### config.mk
export PLATFORM = ihp-sg13g2
export DESIGN_NAME = legv8_multicycle_control_unit
export DESIGN_NICKNAME = d
export VERILOG_FILES = /design/src/rtl/legv8_multicycle_control_unit.sv
export SDC_FILE = /design/constraint.sdc
export NUM_CORES = 1
export LEC_CHECK = 0
export BUFFER_PORTS_ARGS = -buffer_cell sg13g2_buf_2
export CORE_MARGIN = 25
export CORE_UTILIZATION = 49
export CTS_CLUSTER_DIAMETER = 50
export DETAILED_ROUTE_END_ITERATION = 6
export GPL_ROUTABILITY_DRIVEN = 0
export GPL_TIMING_DRIVEN = 0
export PLACE_DENSITY = 0.86
export SLEW_MARGIN = 20
export SYNTH_ARGS = -nofsm -noshare
export SYNTH_HDL_FRONTEND = slang
export SYNTH_SLANG_ARGS = --single-unit
### constraint.sdc
create_clock -name clock -period 1.29 [get_ports clock]
set_input_delay 0.1935 -clock clock [delete_from_list [all_inputs] [get_ports clock]]
set_output_delay 0.1935 -clock clock [all_outputs]
set_load 0.05 [all_outputs]
### src/rtl/legv8_multicycle_control_unit.sv
// Multi-cycle LEGv8 control unit: FETCH/DECODE/EXEC/MEM/WB sequencing, MOVK split into
// two register writes, memory handshake with timeout, sticky illegal trap.
//
// state | meaning
// ------+---------------------------------------------------------------
// FETCH | wait for instr_valid, latch instruction into IR
// DECODE| classify opcode, trap on undefined opcode / bad hw field
// EXEC  | ALU op, branch resolution, address generation, MOVK mask
// MEM   | hold mem_rd/mem_wr until mem_ready, bounded by MEM_TO
// WB    | write load data to register file
// MOVK2 | OR shifted imm16 into Rd
// TRAP  | dead state, only reset leaves it
module legv8_multicycle_control_unit #(
   parameter int DATA_W = 64,
   parameter int MEM_TO = 15
) (
   input  logic              clock,
   input  logic              reset,
   input  logic [31:0]       instruction,
   input  logic              instr_valid,
   input  logic [4:0]        status,
   input  logic              mem_ready,
   output logic              ir_load,
   output logic              pc_load,
   output logic [1:0]        pc_sel,
   output logic              rf_we,
   output logic [1:0]        rf_wsel,
   output logic [4:0]        rd_addr,
   output logic              alu_b_sel,
   output logic [3:0]        alu_fs,
   output logic              flag_we,
   output logic              mem_rd,
   output logic              mem_wr,
   output logic [DATA_W-1:0] constant,
   output logic [2:0]        state,
   output logic              illegal
);

   localparam int CW = (MEM_TO < 2) ? 1 : $clog2(MEM_TO);

   typedef enum logic [2:0] {
      S_FETCH = 3'd0, S_DECODE = 3'd1, S_EXEC = 3'd2, S_MEM = 3'd3,
      S_WB = 3'd4, S_MOVK2 = 3'd5, S_TRAP = 3'd6
   } state_t;

   typedef enum logic [3:0] {
      C_UND, C_RALU, C_IALU, C_SHIFT, C_LDUR, C_STUR, C_MOVZ, C_MOVK,
      C_CBZ, C_CBNZ, C_BCOND, C_B, C_BL, C_BR
   } cls_t;

   state_t        state_q, state_d;
   logic [31:0]   ir_q, ir_d;
   logic [CW-1:0] cnt_q, cnt_d;
   logic          illegal_q, illegal_d;

   cls_t          cls;
   logic [3:0]    fs;
   logic          set_fl;
   logic          bad_hw;
   logic          cond_ok;
   logic [5:0]    sh_amt;

   // State, IR, timeout counter and sticky illegal flag
   always_ff @(posedge clock or posedge reset) begin
      if (reset) begin
         state_q   <= S_FETCH;
         ir_q      <= '0;
         cnt_q     <= '0;
         illegal_q <= 1'b0;
      end else begin
         state_q   <= state_d;
         ir_q      <= ir_d;
         cnt_q     <= cnt_d;
         illegal_q <= illegal_d;
      end
   end

   // Opcode classification from IR[31:21]
   always_comb begin
      cls    = C_UND;
      fs     = 4'd0;
      set_fl = 1'b0;
      casez (ir_q[31:21])
         11'b10001011000: begin cls = C_RALU; fs = 4'd0; end
         11'b11001011000: begin cls = C_RALU; fs = 4'd1; end
         11'b10001010000: begin cls = C_RALU; fs = 4'd2; end
         11'b10101010000: begin cls = C_RALU; fs = 4'd3; end
         11'b11001010000: begin cls = C_RALU; fs = 4'd4; end
         11'b10101011000: begin cls = C_RALU; fs = 4'd0; set_fl = 1'b1; end
         11'b11101011000: begin cls = C_RALU; fs = 4'd1; set_fl = 1'b1; end
         11'b11101010000: begin cls = C_RALU; fs = 4'd2; set_fl = 1'b1; end
         11'b11010011011: begin cls = C_SHIFT; fs = 4'd5; end
         11'b11010011010: begin cls = C_SHIFT; fs = 4'd6; end
         11'b11010110000: cls = C_BR;
         11'b1001000100?: begin cls = C_IALU; fs = 4'd0; end
         11'b1101000100?: begin cls = C_IALU; fs = 4'd1; end
         11'b1001001000?: begin cls = C_IALU; fs = 4'd2; end
         11'b1011001000?: begin cls = C_IALU; fs = 4'd3; end
         11'b1101001000?: begin cls = C_IALU; fs = 4'd4; end
         11'b1011000100?: begin cls = C_IALU; fs = 4'd0; set_fl = 1'b1; end
         11'b1111000100?: begin cls = C_IALU; fs = 4'd1; set_fl = 1'b1; end
         11'b1111001000?: begin cls = C_IALU; fs = 4'd2; set_fl = 1'b1; end
         11'b11111000010: cls = C_LDUR;
         11'b11111000000: cls = C_STUR;
         11'b110100101??: cls = C_MOVZ;
         11'b111100101??: cls = C_MOVK;
         11'b10110100???: cls = C_CBZ;
         11'b10110101???: cls = C_CBNZ;
         11'b01010100???: cls = C_BCOND;
         11'b000101?????: cls = C_B;
         11'b100101?????: cls = C_BL;
         default:         cls = C_UND;
      endcase
   end

   // Wide-move hw field check and B.cond evaluation on {N,Z,C,V}
   always_comb begin
      sh_amt = {ir_q[22:21], 4'b0000};
      bad_hw = ((cls == C_MOVZ) || (cls == C_MOVK)) && ((int'(ir_q[22:21]) * 16) >= DATA_W);
      case (ir_q[3:0])
         4'h0:    cond_ok = status[2];
         4'h1:    cond_ok = !status[2];
         4'h2:    cond_ok = status[1];
         4'h3:    cond_ok = !status[1];
         4'h4:    cond_ok = status[3];
         4'h5:    cond_ok = !status[3];
         4'h6:    cond_ok = status[0];
         4'h7:    cond_ok = !status[0];
         4'h8:    cond_ok = status[1] && !status[2];
         4'h9:    cond_ok = !(status[1] && !status[2]);
         4'hA:    cond_ok = (status[3] == status[0]);
         4'hB:    cond_ok = (status[3] != status[0]);
         4'hC:    cond_ok = !status[2] && (status[3] == status[0]);
         4'hD:    cond_ok = !(!status[2] && (status[3] == status[0]));
         default: cond_ok = 1'b1;
      endcase
   end

   // Immediate generation; MOVK carries the clear mask in EXEC and the value in MOVK2
   always_comb begin
      constant = '0;
      case (cls)
         C_IALU:                 constant = {{(DATA_W-12){1'b0}}, ir_q[21:10]};
         C_LDUR, C_STUR:         constant = {{(DATA_W-9){ir_q[20]}}, ir_q[20:12]};
         C_CBZ, C_CBNZ, C_BCOND: constant = {{(DATA_W-19){ir_q[23]}}, ir_q[23:5]};
         C_B, C_BL:              constant = {{(DATA_W-26){ir_q[25]}}, ir_q[25:0]};
         C_SHIFT:                constant = {{(DATA_W-6){1'b0}}, ir_q[15:10]};
         C_MOVZ:                 constant = {{(DATA_W-16){1'b0}}, ir_q[20:5]} << sh_amt;
         C_MOVK: begin
            if (state_q == S_MOVK2)
               constant = {{(DATA_W-16){1'b0}}, ir_q[20:5]} << sh_amt;
            else
               constant = ~({{(DATA_W-16){1'b0}}, 16'hFFFF} << sh_amt);
         end
         default:                constant = '0;
      endcase
   end

   // Next-state and control outputs
   always_comb begin
      state_d   = state_q;
      ir_d      = ir_q;
      cnt_d     = '0;
      illegal_d = illegal_q;
      ir_load   = 1'b0;
      pc_load   = 1'b0;
      pc_sel    = 2'd0;
      rf_we     = 1'b0;
      rf_wsel   = 2'd0;
      rd_addr   = (cls == C_BL) ? 5'd30 : ir_q[4:0];
      alu_b_sel = 1'b0;
      alu_fs    = 4'd0;
      flag_we   = 1'b0;
      mem_rd    = 1'b0;
      mem_wr    = 1'b0;
      case (state_q)
         S_FETCH: begin
            // gate with reset so every control output is quiet while reset is held
            ir_load = instr_valid && !reset;
            if (instr_valid) begin
               ir_d    = instruction;
               state_d = S_DECODE;
            end
         end
         S_DECODE: begin
            if ((cls == C_UND) || bad_hw) begin
               state_d   = S_TRAP;
               illegal_d = 1'b1;
            end else begin
               state_d = S_EXEC;
            end
         end
         S_EXEC: begin
            state_d = S_FETCH;
            case (cls)
               C_RALU: begin
                  alu_fs = fs; rf_we = 1'b1; pc_load = 1'b1; flag_we = set_fl;
               end
               C_IALU: begin
                  alu_fs = fs; alu_b_sel = 1'b1; rf_we = 1'b1; pc_load = 1'b1; flag_we = set_fl;
               end
               C_SHIFT: begin
                  alu_fs = fs; alu_b_sel = 1'b1; rf_we = 1'b1; pc_load = 1'b1;
               end
               C_LDUR, C_STUR: begin
                  alu_fs = 4'd0; alu_b_sel = 1'b1; state_d = S_MEM;
               end
               C_MOVZ: begin
                  alu_fs = 4'd7; alu_b_sel = 1'b1; rf_we = 1'b1; pc_load = 1'b1;
               end
               C_MOVK: begin
                  alu_fs = 4'd2; alu_b_sel = 1'b1; rf_we = 1'b1; state_d = S_MOVK2;
               end
               C_CBZ: begin
                  alu_fs = 4'd7; pc_load = 1'b1; pc_sel = status[4] ? 2'd1 : 2'd0;
               end
               C_CBNZ: begin
                  alu_fs = 4'd7; pc_load = 1'b1; pc_sel = status[4] ? 2'd0 : 2'd1;
               end
               C_BCOND: begin
                  pc_load = 1'b1; pc_sel = cond_ok ? 2'd1 : 2'd0;
               end
               C_B: begin
                  pc_load = 1'b1; pc_sel = 2'd1;
               end
               C_BL: begin
                  pc_load = 1'b1; pc_sel = 2'd1; rf_we = 1'b1; rf_wsel = 2'd2;
               end
               C_BR: begin
                  pc_load = 1'b1; pc_sel = 2'd2;
               end
               default: state_d = S_TRAP;
            endcase
         end
         S_MEM: begin
            alu_fs    = 4'd0;
            alu_b_sel = 1'b1;
            mem_rd    = (cls == C_LDUR);
            mem_wr    = (cls == C_STUR);
            if (mem_ready) begin
               if (cls == C_LDUR) begin
                  state_d = S_WB;
               end else begin
                  pc_load = 1'b1;
                  state_d = S_FETCH;
               end
            end else if (MEM_TO != 0) begin
               if (cnt_q == CW'(MEM_TO - 1)) begin
                  state_d   = S_TRAP;
                  illegal_d = 1'b1;
               end else begin
                  cnt_d = cnt_q + 1'b1;
               end
            end
         end
         S_WB: begin
            rf_we = 1'b1; rf_wsel = 2'd1; pc_load = 1'b1; state_d = S_FETCH;
         end
         S_MOVK2: begin
            rf_we = 1'b1; alu_fs = 4'd3; alu_b_sel = 1'b1; pc_load = 1'b1; state_d = S_FETCH;
         end
         S_TRAP:  state_d = S_TRAP;
         default: state_d = S_FETCH;
      endcase
   end

   assign state   = state_q;
   assign illegal = illegal_q;

endmodule
==> results of run 1 <==
[metal layers]
| metal | up-vias | share of wire, % |
|---|---|---|
| Metal1 | 2241 | - |
| Metal2 | 2663 | 43 |
| Metal3 | 663 | 40 |
| Metal4 | 17 | 17 |
| Metal5 | - | 0.30 |
[logic make-up after synthesis]
group           Yosys count  share of synthesized area, %
compound gates          119                          20.5
xor+xnor                  8                          1.78
buf+inv                  72                          10.0
flops                    40                          30.0
mux                      33                          9.18
other cells               1                         0.111
simple gates            206                          28.4
[cells in the final DEF, fill, tap and decap left out, types with 22 or more instances in the layout]
master,n
a21o_2,39
buf_1,100
buf_16,22
buf_2,72
buf_4,29
buf_8,108
dfrbpq_1,29
mux2_1,33
nand2_1,31
nand2_2,31
nand3_1,22
o21ai_1,27
[critical path, delay by kind of cell, from the launching register on]
| kind | cells | cell delay [ns] |
|---|---|---|
| AOI/OAI and AO/OA | 2 | 0.19 |
| buffers and inverters | 6 | 0.52 |
| DFF | 1 | 0.22 |
| and+or+nand+nor | 4 | 0.72 |
[area by class of cell]
type | count | area (um2)
plain buffers | 51 | 896
clock buffers | 16 | 181
fillers | 285 | 1300
inverters | 12 | 65.3
multi-input cells | 366 | 4320
flip-flops and latches | 40 | 1980
tie cells | 1 | 7.26
repair buffers | 264 | 4270
[stage by stage]
| step | std cells | util (%) | TNS (ns) | hold WS [ns] |
|---|---|---|---|---|
| final | 750 | 90.0 | -55.93 | 0.127 |
| after global routing | 750 | 90.0 | -65.93 | 0.106 |
| after CTS | 723 | 83.8 | -40.53 | 0.109 |
| after detailed placement | 640 | 63.4 | -52.56 | 0.305 |
| after global placement | 605 | 61.5 | -28.47 | 0.300 |
| after floorplan | 479 | - | -8.50 | 0.255 |
[power groups by stage]
stage,registers [mW],clock network (mW),logic [mW]
finish,2.81,0.687,7.45
global route,2.85,0.736,7.73
CTS,2.70,0.652,6.21
detailed placement,2.71,0,4.68
global placement,2.69,0,4.43
floorplan,2.70,0,3.38
[what timing repair did]
| item | 4_1_cts | 5_1_grt |
|---|---|---|
| setup buffers | 78 | 68 |
| resized for setup | 279 | 87 |
| endpoints found under the setup margin | 110 | 103 |
| pin swaps | 40 | 53 |
[path summary, 6_finish.rpt]
path	startpoint	to	slack, ns
worst min-delay path	mem_ready	cnt_q[0]$_DFF_PP0_	0.13
max in group asynchronous	reset	ir_q[19]$_DFFE_PP0P_	0.37
min in group asynchronous	reset	ir_q[1]$_DFFE_PP0P_	0.42
worst min register to register	illegal$_DFFE_PP0P_	illegal$_DFFE_PP0P_	0.32
worst max register to register	ir_q[31]$_DFFE_PP0P_	state[1]$_DFFE_PP0P_	-0.29
worst max-delay path	ir_q[27]$_DFFE_PP0P_	constant[57]	-0.81
[flip-flops by register name (all words and copies together), names as in the netlist]
register	count
state	3
illegal	1
cnt_q	4
ir_q	32
==> impl_metrics.toml, run 1 <==
[setup_path]
path_max_fanout = 5
slowest_stage = "nor4_2"
cpMostUsedCell = "buf_8"
critPathRequiredTime_ns = 1.10
cp-end-kind = "primary output"
cp.arrival_ns = 1.91
reg2regPathDepth = 10
crit_path_start_kind = "register"
critPathKind = "register to primary output"
slowest_delay_ns = 0.24
path_cells = "nand3b_1, nor4_2, nor2b_2, a22oi_1, buf_4, buf_8, nand3_1, buf_8, buf_16, buf_1, a21o_2, buf_8"

[drt]
wl_per_cell_um = 41.0
wirelength_um = 30800
wl_metal4_um = 5160
drc_errors = 0
vias_per_cell = 7.45
ant_nets = 0
wl_metal3_um = 12200
vias = 5584
dr.pass1.iters = 5
metal2Wirelength_um = 13400
drtIter0Drc = 751

[finish]
diodes = 0
final_cell_area_mm2 = 0.0117
syn_to_final_growth_pct = 79.6
drive_above_1_share_pct = 48.5
fin_nets = 786

[pwr]
ir_worst_vdd_mv = 14.3
swShare_pct = 42.1
p_leak_nw = 274
power.total_mw = 10.9
power.internal_mw = 6.34
power.density_mw_per_mm2 = 935
p_switching_mw = 4.61
clockPowerShare_pct = 6.3
p_comb_share_pct = 68.0
sequentialPowerShare_pct = 25.7

[synthesis]
syn_nets = 520
ys_warn_count = 1
synth-seq-cells = 40
syn-instance-count = 479
synthTopCellsByCount = "nand2_1 (60), a21o_1 (48), dfrbpq_1 (40)"
yosysTopAreaCellShare_pct = 30.0
ys.flop_type = "dfrbpq_1"
syn-cell-area_mm2 = 0.00652
post-synth-top-area-cell = "dfrbpq_1"
yosysSeqAreaShare_pct = 30.0
synth_most_common_cell = "nand2_1"
synth.area.top_cells = "dfrbpq_1 (30%), a21o_1 (9.3%), mux2_1 (9.2%)"
synth_cell_types = 36
syn_area_per_cell_um2 = 13.6

[floorplanning]
die_w_um = 165
num_rows = 30
die_area_mm2 = 0.0273
die_h_um = 165
initial_core_util_pct = 50.1
num_io_pins = 129
core_mm2 = 0.0130
tap_cells = 0

[global_routing]
antenna_found_initial = 0
metal2_usage_pct = 35.2
grt_overflow = 0
busiest_layer = "Metal2"
grtUsagemetal3_pct = 18.5
first_global_vias = 4830
track_usage_pct = 13.3
grt_pass1_wl_um = 39200
grt_use_metal4_pct = 1.69
grt_max_degree = 9

[placed_design]
placed_cell_area_mm2 = 0.00825
port_buffers = 126
place_hpwl_um = 16100
dp_slack_ns = -0.832

[clock_tree]
htree_levels = 3
cts_hold_buffers = 0
clkTransAtPathRegs_ns = 0.05
cts_max_path_buffers = 2
cts_root_buf = "buf_4"
cts_inserted_buffers = 9
cts_tree = "built"
clock_latency_ns = 0.24
cts.sinks = 40

[timing]
max_freq_mhz = 476
timing.final.crit_share_pct = 163
hold_viol = 0
relSlewSlack_pct = 88.6
skew_ns = 0.00891
rsz0062_at_grt = "true"
worst_slack_ns = -0.809
layout_min_cycle_time_ns = 2.10
tightest_slew_ns = 0.286
slew_violations = 0
drv_fanout = 0
setup_viol = 102

[run]
drv_cap = 0

[min_path]
hold_depth = 2
hold_class = "input pin to register"

[run_status]
outcome = "finished, violations left"
violations = "negative setup slack"
(Power assumes the default switching activity.)
==> inputs of run 2 (changes only) <==
--- a/constraint.sdc
+++ b/constraint.sdc
@@ -3,2 +3,2 @@
 set_output_delay 0.1935 -clock clock [all_outputs]
-set_load 0.05 [all_outputs]
+set_load 0.02 [all_outputs]
==> run 2 against run 1 <==
  * The run still ends with negative setup slack unresolved
  * Setup slack gained 0.0098 ns
  * Sequential power shrank 2%
  * Critical path depth shrank 2
  * Maximum frequency grew 0.47%
==> impl_metrics.toml, run 2 (synthesized netlist as in run 1, its figures left out) <==
[clock_tree]
clkTransAtPathRegs_ns = 0.05
cts_hold_buffers = 0
cts_tree = "built"
cts_inserted_buffers = 9
cts_root_buf = "buf_4"
htree_levels = 3
cts_max_path_buffers = 2
cts.sinks = 40
clock_latency_ns = 0.25

[finish]
drive_above_1_share_pct = 41.5
syn_to_final_growth_pct = 69.4
fin_nets = 792
final_cell_mix = "buf_2 (120), buf_1 (105), buf_8 (70)"
mostFrequentLayoutCell = "buf_2"
final_cells = 756
final_cell_area_mm2 = 0.0110
largest_reg_flops = 32
top_register = "ir_q"
diodes = 0

[timing]
tns_ns = -52.43
timing.final.crit_share_pct = 162
rsz0062_at_grt = "true"
hold_viol = 0
max_freq_mhz = 479
setup_viol = 86
relSlewSlack_pct = 89.5
drv_fanout = 0
worst_slack_ns = -0.799
layout_min_cycle_time_ns = 2.09
fin_hold_ws_ns = 0.109
slew_violations = 0
skew_ns = 0.0127
tightest_slew_ns = 0.264

[drt]
wirelength_um = 30400
wl_metal4_um = 5320
wl_metal3_um = 11800
ant_nets = 0
metal2Wirelength_um = 13100
wl_per_cell_um = 40.2
drc_errors = 0
vias_per_cell = 7.31
dr.pass1.iters = 5
vias = 5525
drtIter0Drc = 803

[pwr]
power.density_mw_per_mm2 = 910
power.total_mw = 10.1
p_leak_nw = 281
ir_worst_vdd_mv = 18.8

[floorplanning]
tap_cells = 0
die_area_mm2 = 0.0273
core_mm2 = 0.0130
die_h_um = 165
initial_core_util_pct = 50.1
die_w_um = 165
num_rows = 30
num_io_pins = 129

[global_routing]
antenna_found_initial = 0
grt_max_degree = 9
track_usage_pct = 11.8
grt_pass1_wl_um = 35200
first_global_vias = 4688
grt_overflow = 0

[setup_path]
cp.arrival_ns = 1.90
path_max_fanout = 8
endpoint = "constant[43]"
cp-end-kind = "primary output"
r2r_slack_ns = -0.56
crit_path_start_kind = "register"
critPathKind = "register to primary output"
timing.rr.start = "ir_q[31]$_DFFE_PP0P_"
critPathRequiredTime_ns = 1.10
r2r_end = "state[2]$_DFFE_PP0P_"
crit_start = "ir_q[28]$_DFFE_PP0P_"
reg2regPathDepth = 15

[run_status]
outcome = "finished, violations left"
violations = "negative setup slack"

[min_path]
hold_class = "input pin to register"
hp-start = "mem_ready"

[placed_design]
placed_cells = 639
placed_cell_area_mm2 = 0.00803
port_buffers = 126
place_hpwl_um = 15700

[run]
drv_cap = 0
run 2: changes by cell type in the layout (fill, tap and decap cells not counted), sizes merged:
cell,before,now
buf,331,337
run 2: stage by stage:
stage               setup WS [ns]  utilization (%)
global route               -0.890             84.9
finish                     -0.799             84.9
floorplan                 -0.0784                -
CTS                        -0.612             76.7
global placement           -0.331             59.8
detailed placement         -0.755             61.7
run 2: critical path, cell delays in order, from the launching register on:
cell and delay [ns]:
dfrbpq_2 0.20, buf_1 0.09, buf_1 0.11, nand2b_1 0.19, nor3_2 0.21, nand2_2 0.14
nor2_2 0.12, buf_2 0.12, buf_1 0.18, a21o_1 0.19, buf_8 0.10
run 2: where the power goes:
part           internal [mW]  switching, mW
Sequential              2.46          0.299
Clock                  0.317          0.345
Combinational           3.29           3.34
Total                   6.07           3.99
run 2: what timing repair did:
item,4_1_cts,5_1_grt
gates resized for setup,149,126
cloned,0,0
setup buffers,108,37
endpoints found under the setup margin,110,103
pin swaps,45,41
run 2: worst min path at each step:
stage	to	slack, ns	depth (start not counted)
after global routing	cnt_q[0]$_DFF_PP0_	0.10	2
after detailed placement	illegal$_DFFE_PP0P_	0.31	2
after CTS	cnt_q[0]$_DFF_PP0_	0.10	2
final	cnt_q[0]$_DFF_PP0_	0.11	2
after floorplan	cnt_q[0]$_DFF_PP0_	0.25	1
after global placement	illegal$_DFFE_PP0P_	0.30	2
run 2: final cells by class:
cell class                      count  area, um2
Tie cell                            1       7.26
Timing Repair Buffer              274       3920
Inverter                           12       65.3
Fill cell                         374       1960
Sequential cell                    40       1980
Multi-Input combinational cell    366       4180
Clock buffer                       16        181
Buffer                             47        722
run 2: per-layer routing:
layer / GRT usage (%) / share of wire (%) / up-vias
Metal5: 0 / 0.40 / -
Metal3: 17.4 / 39 / 701
Metal4: 1.67 / 18 / 38
Metal1: - / - / 2248
Metal2: 29.6 / 43 / 2538
==> inputs of run 3 (changes only) <==
CORE_ASPECT_RATIO = 0.8   (was not set)
==> run 3 against run 2 <==
  * The flow still finishes with violations (negative setup slack)
  * Sequential cell count is the same
  * Register-to-register slack better by 0.17 ns
  * Global-route usage decreased by 0.16 points
  * First-iteration DRC count grew 6.1%
  * Wire length down 11%
  * Setup slack better by 0.10 ns
  * Core utilization fell by 4.6 points
==> impl_metrics.toml, run 3 (synthesized netlist as in run 1, its figures left out) <==
[run_status]
outcome = "finished, violations left"
violations = "negative setup slack"

[finish]
regArea_mm2 = 0.00198
fin_nets = 759
final_cell_mix = "buf_2 (123), buf_1 (95), buf_8 (56)"
drive_above_1_share_pct = 39.3
mostFrequentLayoutCell = "buf_2"
diodes = 0
multi_input_area_mm2 = 0.00416
largest_reg_flops = 32
final_cell_area_mm2 = 0.0101
post-route-util_pct = 80.4
top_register = "ir_q"
syn_to_final_growth_pct = 55.2
nFillCells = 432

[pwr]
ir_worst_vdd_mv = 19.2
power.density_mw_per_mm2 = 877
p_leak_nw = 284
p_comb_share_pct = 61.7
p_switching_mw = 3.61
swShare_pct = 40.6
power.total_mw = 8.88
sequentialPowerShare_pct = 31.0
clockPowerShare_pct = 7.3
power.internal_mw = 5.27

[timing]
fin_hold_ws_ns = 0.115
setup_viol = 86
skew_ns = 0.0152
drv_fanout = 0
rsz0062_at_grt = "true"
layout_min_cycle_time_ns = 1.99
max_freq_mhz = 503
hold_viol = 0
timing.final.crit_share_pct = 154
worst_slack_ns = -0.697
tns_ns = -48.19
slew_violations = 0
relSlewSlack_pct = 89.9
tightest_slew_ns = 0.253

[floorplanning]
core_mm2 = 0.0126
num_io_pins = 129
die_area_mm2 = 0.0274
num_rows = 26
die_h_um = 153
initial_core_util_pct = 51.8
die_w_um = 179
tap_cells = 0

[min_path]
hp-start = "mem_ready"
hold_class = "input pin to register"
min_to = "cnt_q[0]$_DFF_PP0_"
hold_depth = 2

[setup_path]
timing.rr.start = "ir_q[23]$_DFFE_PP0P_"
cp.arrival_ns = 1.79
reg2regPathDepth = 11
r2r_end = "state[2]$_DFFE_PP0P_"
path_buf_inv = 5
critPathTopFamily = "simple AND/OR/NAND/NOR gates"
worst-path-stages = 11
critPathRequiredTime_ns = 1.10
crit_start = "ir_q[27]$_DFFE_PP0P_"
crit_path_start_kind = "register"
slowest_stage = "nor2_1"
slowest_delay_ns = 0.23
r2r_slack_ns = -0.39
cp-end-kind = "primary output"
path_cells = "nand3b_1, nor2_1, and2_2, buf_1, buf_1, a21o_1, buf_8, buf_16, nand2_2, nand3_1, buf_2"
critPathKind = "register to primary output"
cpMostUsedCell = "buf_1"
path_max_fanout = 8

[drt]
ant_nets = 0
vias = 5151
wirelength_um = 27100
drtIter0Drc = 852
drc_errors = 0
wl_per_cell_um = 37.5
dr.pass1.iters = 5
vias_per_cell = 7.13

[clock_tree]
clock_latency_ns = 0.26
cts.sinks = 40
cts_root_buf = "buf_4"
clkTransAtPathRegs_ns = 0.04
cts_tree = "built"
cts_max_path_buffers = 2
cts_inserted_buffers = 9
htree_levels = 3

[placed_design]
placed_cell_area_mm2 = 0.00803
place_hpwl_um = 16500
port_buffers = 126

[global_routing]
grt_pass1_wl_um = 35100
first_global_vias = 4562
antenna_found_initial = 0
track_usage_pct = 11.6
grt_max_degree = 9
grt_overflow = 0

[run]
drv_cap = 0
## run 3: changes by cell type in the layout (fill, tap and decap cells not counted), moves of 2 or more
cell,change
buf_8,-14
buf_16,-11
buf_1,-10
buf_2,+3
nand2_1,+3
nand2_2,-3
nor2_1,+3
nor2_2,-3
buf_4,-2
nor3_1,+2
nor3_2,-2
## run 3: worst max-delay path by stage
stage	end	slack (ns)
2_1_floorplan	constant[35]	-0.08
3_3_place_gp	constant[37]	-0.33
3_5_place_dp	constant[38]	-0.72
4_1_cts	constant[60]	-0.59
5_1_grt	constant[48]	-0.79
6_report	constant[12]	-0.70
## run 3: stage by stage
step,cells,setup WS [ns]
after global routing,722,-0.791
after CTS,708,-0.585
after global placement,605,-0.334
after detailed placement,640,-0.720
after floorplan,479,-0.0784
final,722,-0.697
## run 3: area by class of cell
class	instances	area share (%)
multi-input combinational	366	41.1
timing repair buffer	239	30.3
sequential	40	19.5
buffer	49	6.70
clock buffer	15	1.72
inverter	12	0.645
tie	1	0.0717
## run 3: timing repair
action | in CTS | in global routing
resized for setup | 129 | 75
hold buffers | 0 | 0
setup buffers | 68 | 19
gates cloned | 0 | 0
endpoints found under the setup margin | 111 | 103
pin swaps | 31 | 30
hold endpoints to repair | 0 | 0
## run 3: power groups by stage
| stage | sequential, mW | combinational [mW] | clock (mW) |
|---|---|---|---|
| floorplan | 2.65 | 2.72 | 0 |
| global placement | 2.69 | 3.77 | 0 |
| detailed placement | 2.71 | 4.01 | 0 |
| CTS | 2.72 | 4.76 | 0.644 |
| global route | 2.79 | 5.75 | 0.705 |
| finish | 2.75 | 5.48 | 0.648 |
## run 3: routing by layer
| layer | wire (um) | global-route usage [%] | part of all wire, % |
|---|---|---|---|
| Metal2 | 11500 | 27.7 | 42 |
| Metal3 | 10900 | 17.8 | 40 |
| Metal5 | 256 | 0.0262 | 0.94 |
| Metal4 | 4440 | 2.01 | 16 |
